**src/rtl/prog_loader.sv**
```systemverilog
// rtl/prog_loader.sv - streams bytes into a 256-byte program memory while holding the CPU in reset.
// Optional feature: define PROG_LOADER_CHECKSUM_EN for a mod-256 load checksum (exp_sum / sum / sum_err).
module prog_loader (
    input  logic       i_clock,
    input  logic       i_reset,
    input  logic       i_start,
    input  logic [7:0] i_base_addr,
    input  logic [7:0] i_length,
    input  logic       i_abort,
    input  logic       i_in_valid,
    input  logic [7:0] i_in_data,
`ifdef PROG_LOADER_CHECKSUM_EN
    input  logic [7:0] i_exp_sum,
    output logic [7:0] o_sum,
    output logic       o_sum_err,
`endif
    output logic       o_in_ready,
    output logic       o_mem_wren,
    output logic [7:0] o_mem_addr,
    output logic [7:0] o_mem_data,
    output logic       o_cpu_hold,
    output logic       o_done,
    output logic [7:0] o_remaining
);

    typedef enum logic [1:0] {
        S_IDLE  = 2'd0,
        S_LOAD  = 2'd1,
        S_WRITE = 2'd2,
        S_DONE  = 2'd3
    } state_t;

    state_t     r_state;
    state_t     w_next_state;
    logic [7:0] r_ptr;
    logic [7:0] r_remaining;
    logic       r_mem_wren;
    logic [7:0] r_mem_addr;
    logic [7:0] r_mem_data;
    logic       w_start_ok;
    logic       w_handshake;
    logic       w_hold_err;

    // abort outranks both start and a byte handshake in the same cycle
    assign w_start_ok  = i_start && !i_abort && ((r_state == S_IDLE) || (r_state == S_DONE));
    assign w_handshake = (r_state == S_LOAD) && i_in_valid && !i_abort;

    always_ff @(posedge i_clock or posedge i_reset) begin
        if (i_reset) begin
            r_state <= S_IDLE;
        end else begin
            r_state <= w_next_state;
        end
    end

    always_comb begin
        w_next_state = r_state;
        if (i_abort) begin
            w_next_state = S_IDLE;
        end else begin
            case (r_state)
                S_IDLE, S_DONE: begin
                    if (i_start) begin
                        w_next_state = (i_length == 8'd0) ? S_DONE : S_LOAD;
                    end
                end
                S_LOAD: begin
                    if (i_in_valid) begin
                        w_next_state = S_WRITE;
                    end
                end
                S_WRITE: begin
                    w_next_state = (r_remaining == 8'd1) ? S_DONE : S_LOAD;
                end
                default: w_next_state = S_IDLE;
            endcase
        end
    end

    always_comb begin
        o_in_ready = (r_state == S_LOAD);
        o_done     = (r_state == S_DONE);
        o_cpu_hold = (r_state != S_DONE) || w_hold_err;
    end

    // write strobe is the registered handshake, so it lives exactly in the WRITE cycle
    always_ff @(posedge i_clock or posedge i_reset) begin
        if (i_reset) begin
            r_ptr       <= 8'd0;
            r_remaining <= 8'd0;
            r_mem_wren  <= 1'b0;
            r_mem_addr  <= 8'd0;
            r_mem_data  <= 8'd0;
        end else begin
            r_mem_wren <= w_handshake;
            if (w_handshake) begin
                r_mem_addr <= r_ptr;
                r_mem_data <= i_in_data;
            end
            if (i_abort) begin
                r_remaining <= 8'd0;
            end else if (w_start_ok) begin
                r_ptr       <= i_base_addr;
                r_remaining <= i_length;
            end else if (r_state == S_WRITE) begin
                r_ptr       <= r_ptr + 8'd1;
                r_remaining <= r_remaining - 8'd1;
            end
        end
    end

    assign o_mem_wren  = r_mem_wren;
    assign o_mem_addr  = r_mem_addr;
    assign o_mem_data  = r_mem_data;
    assign o_remaining = r_remaining;

`ifdef PROG_LOADER_CHECKSUM_EN
    logic [7:0] r_sum;
    logic [7:0] r_exp_sum;
    logic       r_sum_err;

    // a zero-length load enters DONE straight from start, so compare against the live input
    always_ff @(posedge i_clock or posedge i_reset) begin
        if (i_reset) begin
            r_sum     <= 8'd0;
            r_exp_sum <= 8'd0;
            r_sum_err <= 1'b0;
        end else begin
            if (w_start_ok) begin
                r_sum     <= 8'd0;
                r_exp_sum <= i_exp_sum;
                r_sum_err <= (i_length == 8'd0) && (i_exp_sum != 8'd0);
            end else if (w_handshake) begin
                r_sum <= r_sum + i_in_data;
            end
            if ((r_state == S_WRITE) && (w_next_state == S_DONE)) begin
                r_sum_err <= (r_sum != r_exp_sum);
            end
        end
    end

    assign o_sum      = r_sum;
    assign o_sum_err  = r_sum_err;
    assign w_hold_err = r_sum_err;
`else
    assign w_hold_err = 1'b0;
`endif

endmodule

```
**config.mk**
```make
export PLATFORM = asap7
export DESIGN_NAME = prog_loader
export DESIGN_NICKNAME = d
export VERILOG_FILES = /design/src/rtl/prog_loader.sv
export SDC_FILE = /design/constraint.sdc
export NUM_CORES = 1
export LEC_CHECK = 0
export BUFFER_PORTS_ARGS = -buffer_cell BUFx4_ASAP7_75t_R
export CAP_MARGIN = 30
export CORE_MARGIN = 1.2
export CORE_UTILIZATION = 25
export CORNER = BC
export CTS_CLUSTER_SIZE = 10
export DETAILED_ROUTE_END_ITERATION = 12
export PLACE_DENSITY_LB_ADDON = 0.2
export SYNTH_ARGS = -nofsm -noshare
export SYNTH_HDL_FRONTEND = slang
export SYNTH_SLANG_ARGS = --single-unit
export TNS_END_PERCENT = 100
```
**constraint.sdc**
```tcl
# times in ps, capacitances in fF
create_clock -name i_clock -period 372 [get_ports i_clock]
set_input_delay 0 -clock i_clock [delete_from_list [all_inputs] [get_ports i_clock]]
set_output_delay 0 -clock i_clock [all_outputs]
set_load 1 [all_outputs]
```
# ---- After elaboration in Yosys (flattened, before gate mapping)
# Cells that the tools add are included.
dict set report op_classes {
  n_reduce_logical 13
  eq_ne 7
  mux 11
  bitwise_logic 1
  n_addsub 2
}
# cell count
set ops {}
lappend ops {{8-bit two-way mux} 5}
lappend ops {{2-bit two-way mux} 5}
lappend ops {{8-bit by 1-bit adder with 8-bit output (second input constant)} 1}
lappend ops {{8-bit by 1-bit equality test with 1-bit output (second input constant)} 1}
lappend ops {{8-bit zero test} 1}
lappend ops {{8-bit by 1-bit subtractor with 8-bit output (second input constant)} 1}
lappend ops {{3-bit inequality test (second input constant)} 2}
lappend ops {{2-bit case mux with 3 select lines} 1}
lappend ops {{2-bit equality test (second input constant)} 2}
lappend ops {{1-bit logical AND} 4}
lappend ops {{2-bit AND reduction} 2}
lappend ops {{3-bit nonzero test} 1}
lappend ops {{2-bit by 1-bit equality test with 1-bit output (second input constant)} 1}
lappend ops {{2-bit zero test} 1}
lappend ops {{2-bit inequality test (second input constant)} 1}
lappend ops {{2-bit nonzero test} 1}
lappend ops {{2-bit OR reduction} 1}
lappend ops {{1-bit zero test} 1}
lappend ops {{1-bit logical OR} 1}
lappend ops {{1-bit NOT} 1}
dict set report word_totals {
  word_cells 40
  input_bits 29
  regBits 35
  out_inout_bits 28
}

# ---- Depth between registers and ports, before layout
# Gate-level depths: netlist of the first run.
dict set report depth {
  depth_word 5
  mapped_depth 7
  ltp_nobuf 5
}

# ---- Worst setup path after synthesis of the first run
# No wires, ideal clock.
dict set report synth_timing {
  path_type {flip-flop to flip-flop}
  start {register r_state[1]}
  end {register r_mem_addr[0] (netlist: o_mem_addr[0])}
  t_arrival_ps 172.2
  setup_time_ps 14.7
  slack_ps 185.1
  period_less_slack_ps 186.9
  t_required_ps 357.3
  path_buffers 2
  path_stages_with_launch 7
  path_cell_list {DFFASRHQNx1 INVx1 OR4x1 BUFx2 INVx2 BUFx2 OA21x2}
}
dict set report synth_via {
  elab_chain_len 3
}
# element line
set synth_lines {}
lappend synth_lines {{start, declared} 33} ;# state_t r_state;
lappend synth_lines {{start signal, assigned} 52} ;# r_state <= w_next_state;
lappend synth_lines {{2-bit by 1-bit equality test with 1-bit output} 46} ;# assign w_handshake = (r_state == S_LOAD) && i_in_valid && !i_abort;
lappend synth_lines {{1-bit logical AND (2 in series)} 46}
lappend synth_lines {{end signal, assigned} 97} ;# r_mem_addr <= r_ptr;
lappend synth_lines {{end, declared} 38} ;# logic [7:0] r_mem_addr;
# Every way passes these cells.
# A chain may end at the register's enable or synchronous reset.

# ---- Worst setup path in the final report of the first run
dict set report layout_timing {
  start {register r_state[1]}
  end {register r_mem_addr[3] (netlist: o_mem_addr[3])}
}
# Same word-level chain as after synthesis.

==> results by group, run 1 <==
Synthesis
  • Async set-reset flop share out of synthesis: 1.00
  • Synth Flop Type: DFFASRHQNx1
  • Synthesized flop and latch total: 35
  • Netlist cell types: 34
  • Syn Std Cell Area: approximately 31 um2
  • Syn Area/Cell: 0.137 um2
  • Post-synthesis sequential area ratio: 0.434
  • Gate Count Post-Synth: roughly 220
  • Ys Warns: 1

STA
  • Worst rel slew slack: 0.689
  • Tcrit/Tclk final: 0.657
  • WHS: about 1.6 ps
  • Setup TNS: 0 ps
  • Fmax: 4090 MHz
  • Max Slew Vio Count: 0
  • Clock skew: 2.49 ps
  • Min Tclk post-route: ~240 ps
  • Count of final setup violators: 0
  • RSZ-0062 raised after global routing: no
  • Final hold viol count: 0
  • Worst slew pin tran: approximately 100 ps

Placement
  • Port bufs: 56
  • Gpl congestion: roughly 0.55
  • HPWL Detailed: about 570 um
  • Dpl cells: approximately 390
  • Placed Instance Area: 39.6 um2

Clocking
  • Clk Latency, worst-skew pair: about 42 ps
  • CTS Buffer Depth: 2
  • CTS Buf Count: 5
  • CTS tree: built
  • Post-cts gate resize count: 0
  • Root Driver: BUFx4
  • CTS clk-pin slew, worst paths: approximately 18 ps
  • H-tree levels: 2
  • CTS Sinks: 35

Cells and area
  • Layout cell share with drive strength beyond 1: 0.455
  • Fin area: approximately 43 um2
  • Final Non-Filler Cells: between 400 and 500
  • Area grow syn2layout: 41.5%
  • Ant diodes: 0
  • Fin nets: 380

Worst setup path
  • Req. time, crit path: 401 ps
  • CP arrival: approximately 270 ps
  • Setup crit end kind: flop
  • Crit-path max FO: 25
  • Critical Path Start Type: flop
  • CP Class: reg -> reg

Detailed routing
  • DR vias: roughly 2,600
  • Wire per inst: approximately 1.7 um
  • DRC: 0
  • DRT Wirelength: 750 um
  • DRT Pass-1 Iters: 2
  • Vias/cell: 5.94
  • Routed Antenna Nets: 0
  • 1st-iter DRT viols: just over 80

Floorplan
  • Boundary pin count: 57
  • Die width: about 13 um
  • Core area: 119 um2
  • Die footprint: between 150 and 200 um2
  • Rows: 40
  • Initial core utilization: 0.257
  • Die Y: 13.5 um

Status
  • Run status: finished, final reports clean

Global route
  • Via count of the first global-routing pass: around 2,500
  • Congestion Overflow GR: 0
  • Overall Global Routing Usage: 0.0510
  • Largest net degree at the start of global routing: 26
  • First-pass GRT wire length: 1190 um

Power and ir drop
  • VDD IR max: between 4 and 5 mV
  • PD cells: 20,000 nW/um2
  • Leakage power figure: 22.4 nW

Min path
  • Worst Hold Class: in -> reg

Flow run
  • Max Cap Viol: 0
[metal layers]
metal / vias up / track usage / wire [um]
M1: 997 / - / -
M6: 0 / 0 / 0
M7: - / 0 / 0
M4: 45 / 0.0138 / 47
M3: 133 / 0.0976 / 352
M5: 0 / 0.0239 / 49
M2: 1393 / 0.115 / 301
[report_power, final]
part	leakage [nW]	switching, mW	internal, mW	total (mW)
Sequential	4.09	0.0618	0.235	0.297
Clock	0.680	0.0545	0.0482	0.103
Combinational	17.6	0.197	0.271	0.467
Total	22.4	0.313	0.554	0.867
[final timing paths]
kind / from / to / slack (ps) / cells past startpoint
worst max-delay path: r_state[1]$_DFFE_PP0P_ / o_mem_addr[3]$_DFFE_PP0P_ / 128 / 4
worst min-delay path: i_length[3] / o_remaining[3]$_DFFE_PP0P_ / 2 / 4
worst max register to register: r_state[1]$_DFFE_PP0P_ / o_mem_addr[3]$_DFFE_PP0P_ / 128 / 4
worst min register to register: o_mem_addr[2]$_DFFE_PP0P_ / o_mem_addr[2]$_DFFE_PP0P_ / 49 / 2
max in group asynchronous: i_reset / o_remaining[0]$_DFFE_PP0P_ / 308 / 6
min in group asynchronous: i_reset / o_mem_data[3]$_DFFE_PP0P_ / 12 / 5
[worst max-delay path, stage by stage (launching register included)]
cell and delay [ps]:
DFFASRHQNx1 74, INVx1 27, OR4x1 50, INVx2 47
OA21x2 26
[state kept, by name (all words and copies together), names as in the netlist]
name / cells
o_remaining: 8
r_state: 2
o_mem_data: 8
o_mem_addr: 8
o_mem_wren: 1
r_ptr: 8
[per-stage QoR]
step                      setup WS, ps  total power, mW   util
after floorplan                    185            0.622      -
after global placement             136            0.752  0.330
after detailed placement           133            0.753  0.333
after CTS                          130            0.874  0.363
after global routing               121            0.903  0.364
final                              128            0.867  0.364
[cells by family after synthesis]
logic type	after synthesis	share of synthesized area
XOR/XNOR	3	0.0162
buffers and inverters	52	0.0891
other	1	0.00143
AND/OR/NAND/NOR	69	0.210
AO/OA/AOI/OAI	62	0.241
flip-flops	35	0.434
adder cells (fa/ha/maj)	2	0.00858
[timing repair]
action,4_1_cts,5_1_grt
hold buffers,38,1
endpoints found under the hold margin,28,1
setup buffers,0,0
[final cells by class]
cell class | instances | area, um2
fillers | 631 | 75.7
repair buffers | 97 | 8.91
flip-flops and latches | 35 | 13.3
inverters | 41 | 1.81
clock buffers | 6 | 0.685
tie cells | 35 | 1.53
multi-input cells | 136 | 14.6
clock inverters | 2 | 0.190
well taps | 80 | 2.33
[Yosys cell counts, drive strengths merged, types with 4 or more instances]
cell type / number / area share
DFFASRHQN: 35 / 0.43
AOI211: 4 / 0.023
AO221: 4 / 0.019
AND2: 9 / 0.026
OR2: 11 / 0.031
AO21: 9 / 0.026
AND3: 7 / 0.020
OR3: 10 / 0.029
OA21: 20 / 0.067
OR4: 5 / 0.017
NAND2: 11 / 0.031
AO32: 8 / 0.030
INV: 41 / 0.059
BUF: 11 / 0.030
OA22: 6 / 0.029
NOR2: 4 / 0.011
AND4: 5 / 0.017
[cells in the final DEF (no fill, tap or decap), drive strengths merged]
| cell | count |
|---|---|
| BUF | 103 |
| INV | 43 |
| DFFASRHQN | 35 |
| TIEHI | 35 |
| OA21 | 20 |
| NAND2 | 11 |
| OR2 | 11 |
| OR3 | 10 |
| AND2 | 9 |
| AO21 | 9 |
| AO32 | 8 |
| AND3 | 7 |
| OA22 | 6 |
| OR4 | 5 |
| AND4 | 5 |
| NOR2 | 4 |
| AO221 | 4 |
| AOI211 | 4 |
| OA211 | 3 |
| OR5 | 3 |
| AND5 | 3 |
| MAJ | 2 |
| OAI21 | 2 |
| AOI21 | 2 |
| AOI22 | 2 |
| XNOR2 | 2 |
| XOR2 | 1 |
| AO22 | 1 |
| OA31 | 1 |
| NAND3 | 1 |
(Power assumes the default switching activity.)
==> run 2, diff against run 1 <==
==> constraint.sdc (replaced) <==
# times in ps, capacitances in fF
create_clock -name i_clock -period 220 [get_ports i_clock]
set_input_delay 0 -clock i_clock [delete_from_list [all_inputs] [get_ports i_clock]]
set_output_delay 0 -clock i_clock [all_outputs]
set_load 1 [all_outputs]
==> run 2 against run 1 <==
The flow now finishes with violations (negative hold slack). Combinational power grew 79%. Clock skew grew 0.12 ps. Worst setup slack lost 110 ps. Flip-flop and latch count is the same. Sequential share of layout area is essentially flat. Final area shrank 0.13%. Via count grew 0.47%. Register-to-register slack lost 110 ps. Non-clock buffer count grew 3. Count of clock-buffer cells in the layout shrank 1. Hold slack lost 2.8 ps. First-iteration DRC count shrank 31%. Critical path type unchanged. Largest power group unchanged. Highest routed layer unchanged.
==> results by group, run 2 (synthesized netlist as in run 1, its figures left out) <==
STA
  • Tcrit/Tclk final: 0.936 (was 0.657)
  • Max Slew Vio Count: 0 (unchanged)
  • Clock skew: 2.61 ps (was 2.49 ps)
  • RSZ-0062 raised after global routing: no (unchanged)
  • Worst rel slew slack: 0.732 (was 0.689)
  • Fmax: 4850 MHz (was 4090 MHz)
  • Worst slew pin tran: 85.7 ps (was 99.7 ps)
  • Setup TNS: 0 ps (unchanged)
  • WHS: -1.22 ps (was 1.57 ps)
  • Count of final setup violators: 0 (unchanged)
  • Final WS setup: 14.0 ps (was 128 ps)
  • Final hold viol count: 2 (was 0)
  • Min Tclk post-route: 206 ps (was 244 ps)

Worst setup path
  • Setup crit end kind: flop (unchanged)
  • Critical path buffers and inverters: 1 (was 2)
  • Top delay family on crit path: flip-flops (unchanged)
  • Critical Path Max Stage Delay: 62 ps (was 74 ps)
  • CP arrival: 236 ps (was 273 ps)
  • Most used cell, CP: OA22x2
  • Crit-path cells: XNOR2x1 > NAND2x1 > OA22x2 > OA22x2 > BUFx2 (was INVx1 > OR4x1 > INVx2 > OA21x2)
  • Crit-path max FO: 11 (was 25)
  • Slowest CP cell: DFFASRHQNx1 (unchanged)
  • Req. time, crit path: 250 ps (was 401 ps)
  • CP Class: reg -> reg (unchanged)
  • Critical Path Start Type: flop (unchanged)

Floorplan
  • Core area: 119 um2 (unchanged)
  • Initial core utilization: 0.257 (unchanged)
  • Die Y: 13.5 um (unchanged)
  • Die footprint: 181 um2 (unchanged)
  • Boundary pin count: 57 (unchanged)
  • Rows: 40 (unchanged)
  • Die width: 13.5 um (unchanged)

Detailed routing
  • Routed Antenna Nets: 0 (unchanged)
  • Wire per inst: 1.74 um (about the same)
  • DRC: 0 (unchanged)
  • DRT Wirelength: 755 um (was 750 um)
  • DRT Pass-1 Iters: 4 (was 2)
  • DR vias: 2,580 (was 2,568)
  • Vias/cell: 5.94 (about the same)
  • 1st-iter DRT viols: 56 (was 81)

Cells and area
  • Most frequent cells in the layout: BUFx4 (61), INVx1 (40), BUFx2 (35), DFFASRHQNx1 (35), TIEHIx1 (35) (was BUFx4 (61), INVx1 (40), BUFx2 (39), DFFASRHQNx1 (35), TIEHIx1 (35))
  • Fin nets: 383 (was 380)
  • Layout cell share with drive strength beyond 1: 0.458 (was 0.455)
  • Commonest non-fill, non-tap cell in the layout: BUFx4 (unchanged)
  • Ant diodes: 0 (unchanged)
  • Fin area: 43.2 um2 (was 43.3 um2)
  • Area grow syn2layout: 41.3% (was 41.5%)

Flow run
  • Max Cap Viol: 0 (unchanged)

Placement
  • Gpl congestion: 0.552 (was 0.546)
  • Placed Instance Area: 40.0 um2 (was 39.6 um2)
  • Port bufs: 56 (unchanged)
  • HPWL Detailed: 557 um (was 570 um)
  • Post-place setup slack: 24.4 ps (was 133 ps)

Clocking
  • Clk Latency, worst-skew pair: 42 ps (about the same)
  • CTS clk-pin slew, worst paths: 17 ps (was 18 ps)
  • CTS Sinks: 35 (unchanged)
  • CTS tree: built (unchanged)
  • Setup bufs post-CTS: 0 (unchanged)
  • Root Driver: BUFx4 (unchanged)
  • H-tree levels: 2 (unchanged)
  • CTS Buffer Depth: 2 (unchanged)
  • CTS Buf Count: 5 (unchanged)

Global route
  • Largest net degree at the start of global routing: 36 (was 26)
  • Congestion Overflow GR: 0 (unchanged)
  • Via count of the first global-routing pass: 2,447 (was 2,489)
  • Overall Global Routing Usage: 0.0514 (was 0.0510)
  • First-pass GRT wire length: 1200 um (was 1190 um)

Power and ir drop
  • Leakage power figure: 22.5 nW (was 22.4 nW)
  • VDD IR max: 8.24 mV (was 4.93 mV)
  • PD cells: 33,900 nW/um2 (was 20,000 nW/um2)

Min path
  • Worst Hold Class: in -> async (was in -> reg)

Status
  • Run status: finished with violations (was finished, final reports clean)
  • Violated checks: negative hold slack
## run 2: stage by stage
step,util,total power [mW],hold WS (ps),std cells
final,0.363,1.47,-1.22,434
after global placement,0.336,1.30,23.0,392
after CTS,0.363,1.47,0.802,434
after global routing,0.363,1.53,0.704,434
after floorplan,-,1.05,4.04,258
after detailed placement,0.336,1.30,23.0,392
## run 2: layer usage
layer | up-vias | routed length (um) | share of wire | track usage
M7 | - | 0 | 0 | 0
M3 | 132 | 355 | 0.47 | 0.0981
M2 | 1401 | 304 | 0.40 | 0.116
M5 | 0 | 50 | 0.066 | 0.0243
M6 | 0 | 0 | 0 | 0
M1 | 1001 | - | - | -
M4 | 46 | 44 | 0.058 | 0.0138
## run 2: worst reg2reg max path, stage by stage, from the launching register on
cell	delay [ps]
DFFASRHQNx1	62
XNOR2x1	33
NAND2x1	41
OA22x2	30
OA22x2	16
BUFx2	12
## run 2: cell type report
class,instances,area [um2]
Multi-Input combinational cell,136,14.6
Clock buffer,5,0.510
Inverter,41,1.81
Tie cell,35,1.53
Timing Repair Buffer,100,9.05
Sequential cell,35,13.3
Fill cell,621,75.7
Clock inverter,2,0.160
Tap cell,80,2.33
## run 2: final timing paths
kind	startpoint	end	slack [ps]	cells past startpoint
min	i_reset	o_mem_data[6]$_DFFE_PP0P_	-1	4
max in group asynchronous	i_reset	o_remaining[1]$_DFFE_PP0P_	198	4
min in group i_clock	i_base_addr[7]	r_ptr[7]$_DFFE_PP0P_	1	3
min reg2reg	r_ptr[7]$_DFFE_PP0P_	o_mem_addr[7]$_DFFE_PP0P_	49	2
max reg2reg	r_state[1]$_DFFE_PP0P_	r_ptr[5]$_DFFE_PP0P_	14	5
max	r_state[1]$_DFFE_PP0P_	r_ptr[5]$_DFFE_PP0P_	14	5
## run 2: power breakdown
group | switching [mW] | leakage, nW | internal (mW)
Combinational | 0.357 | 17.9 | 0.477
Clock | 0.0858 | 0.495 | 0.0598
Sequential | 0.0886 | 4.09 | 0.397
## run 2: timing repair
action                                 CTS  global route
gates resized for setup                  0             0
hold buffers                            35             0
endpoints found under the hold margin   55             0
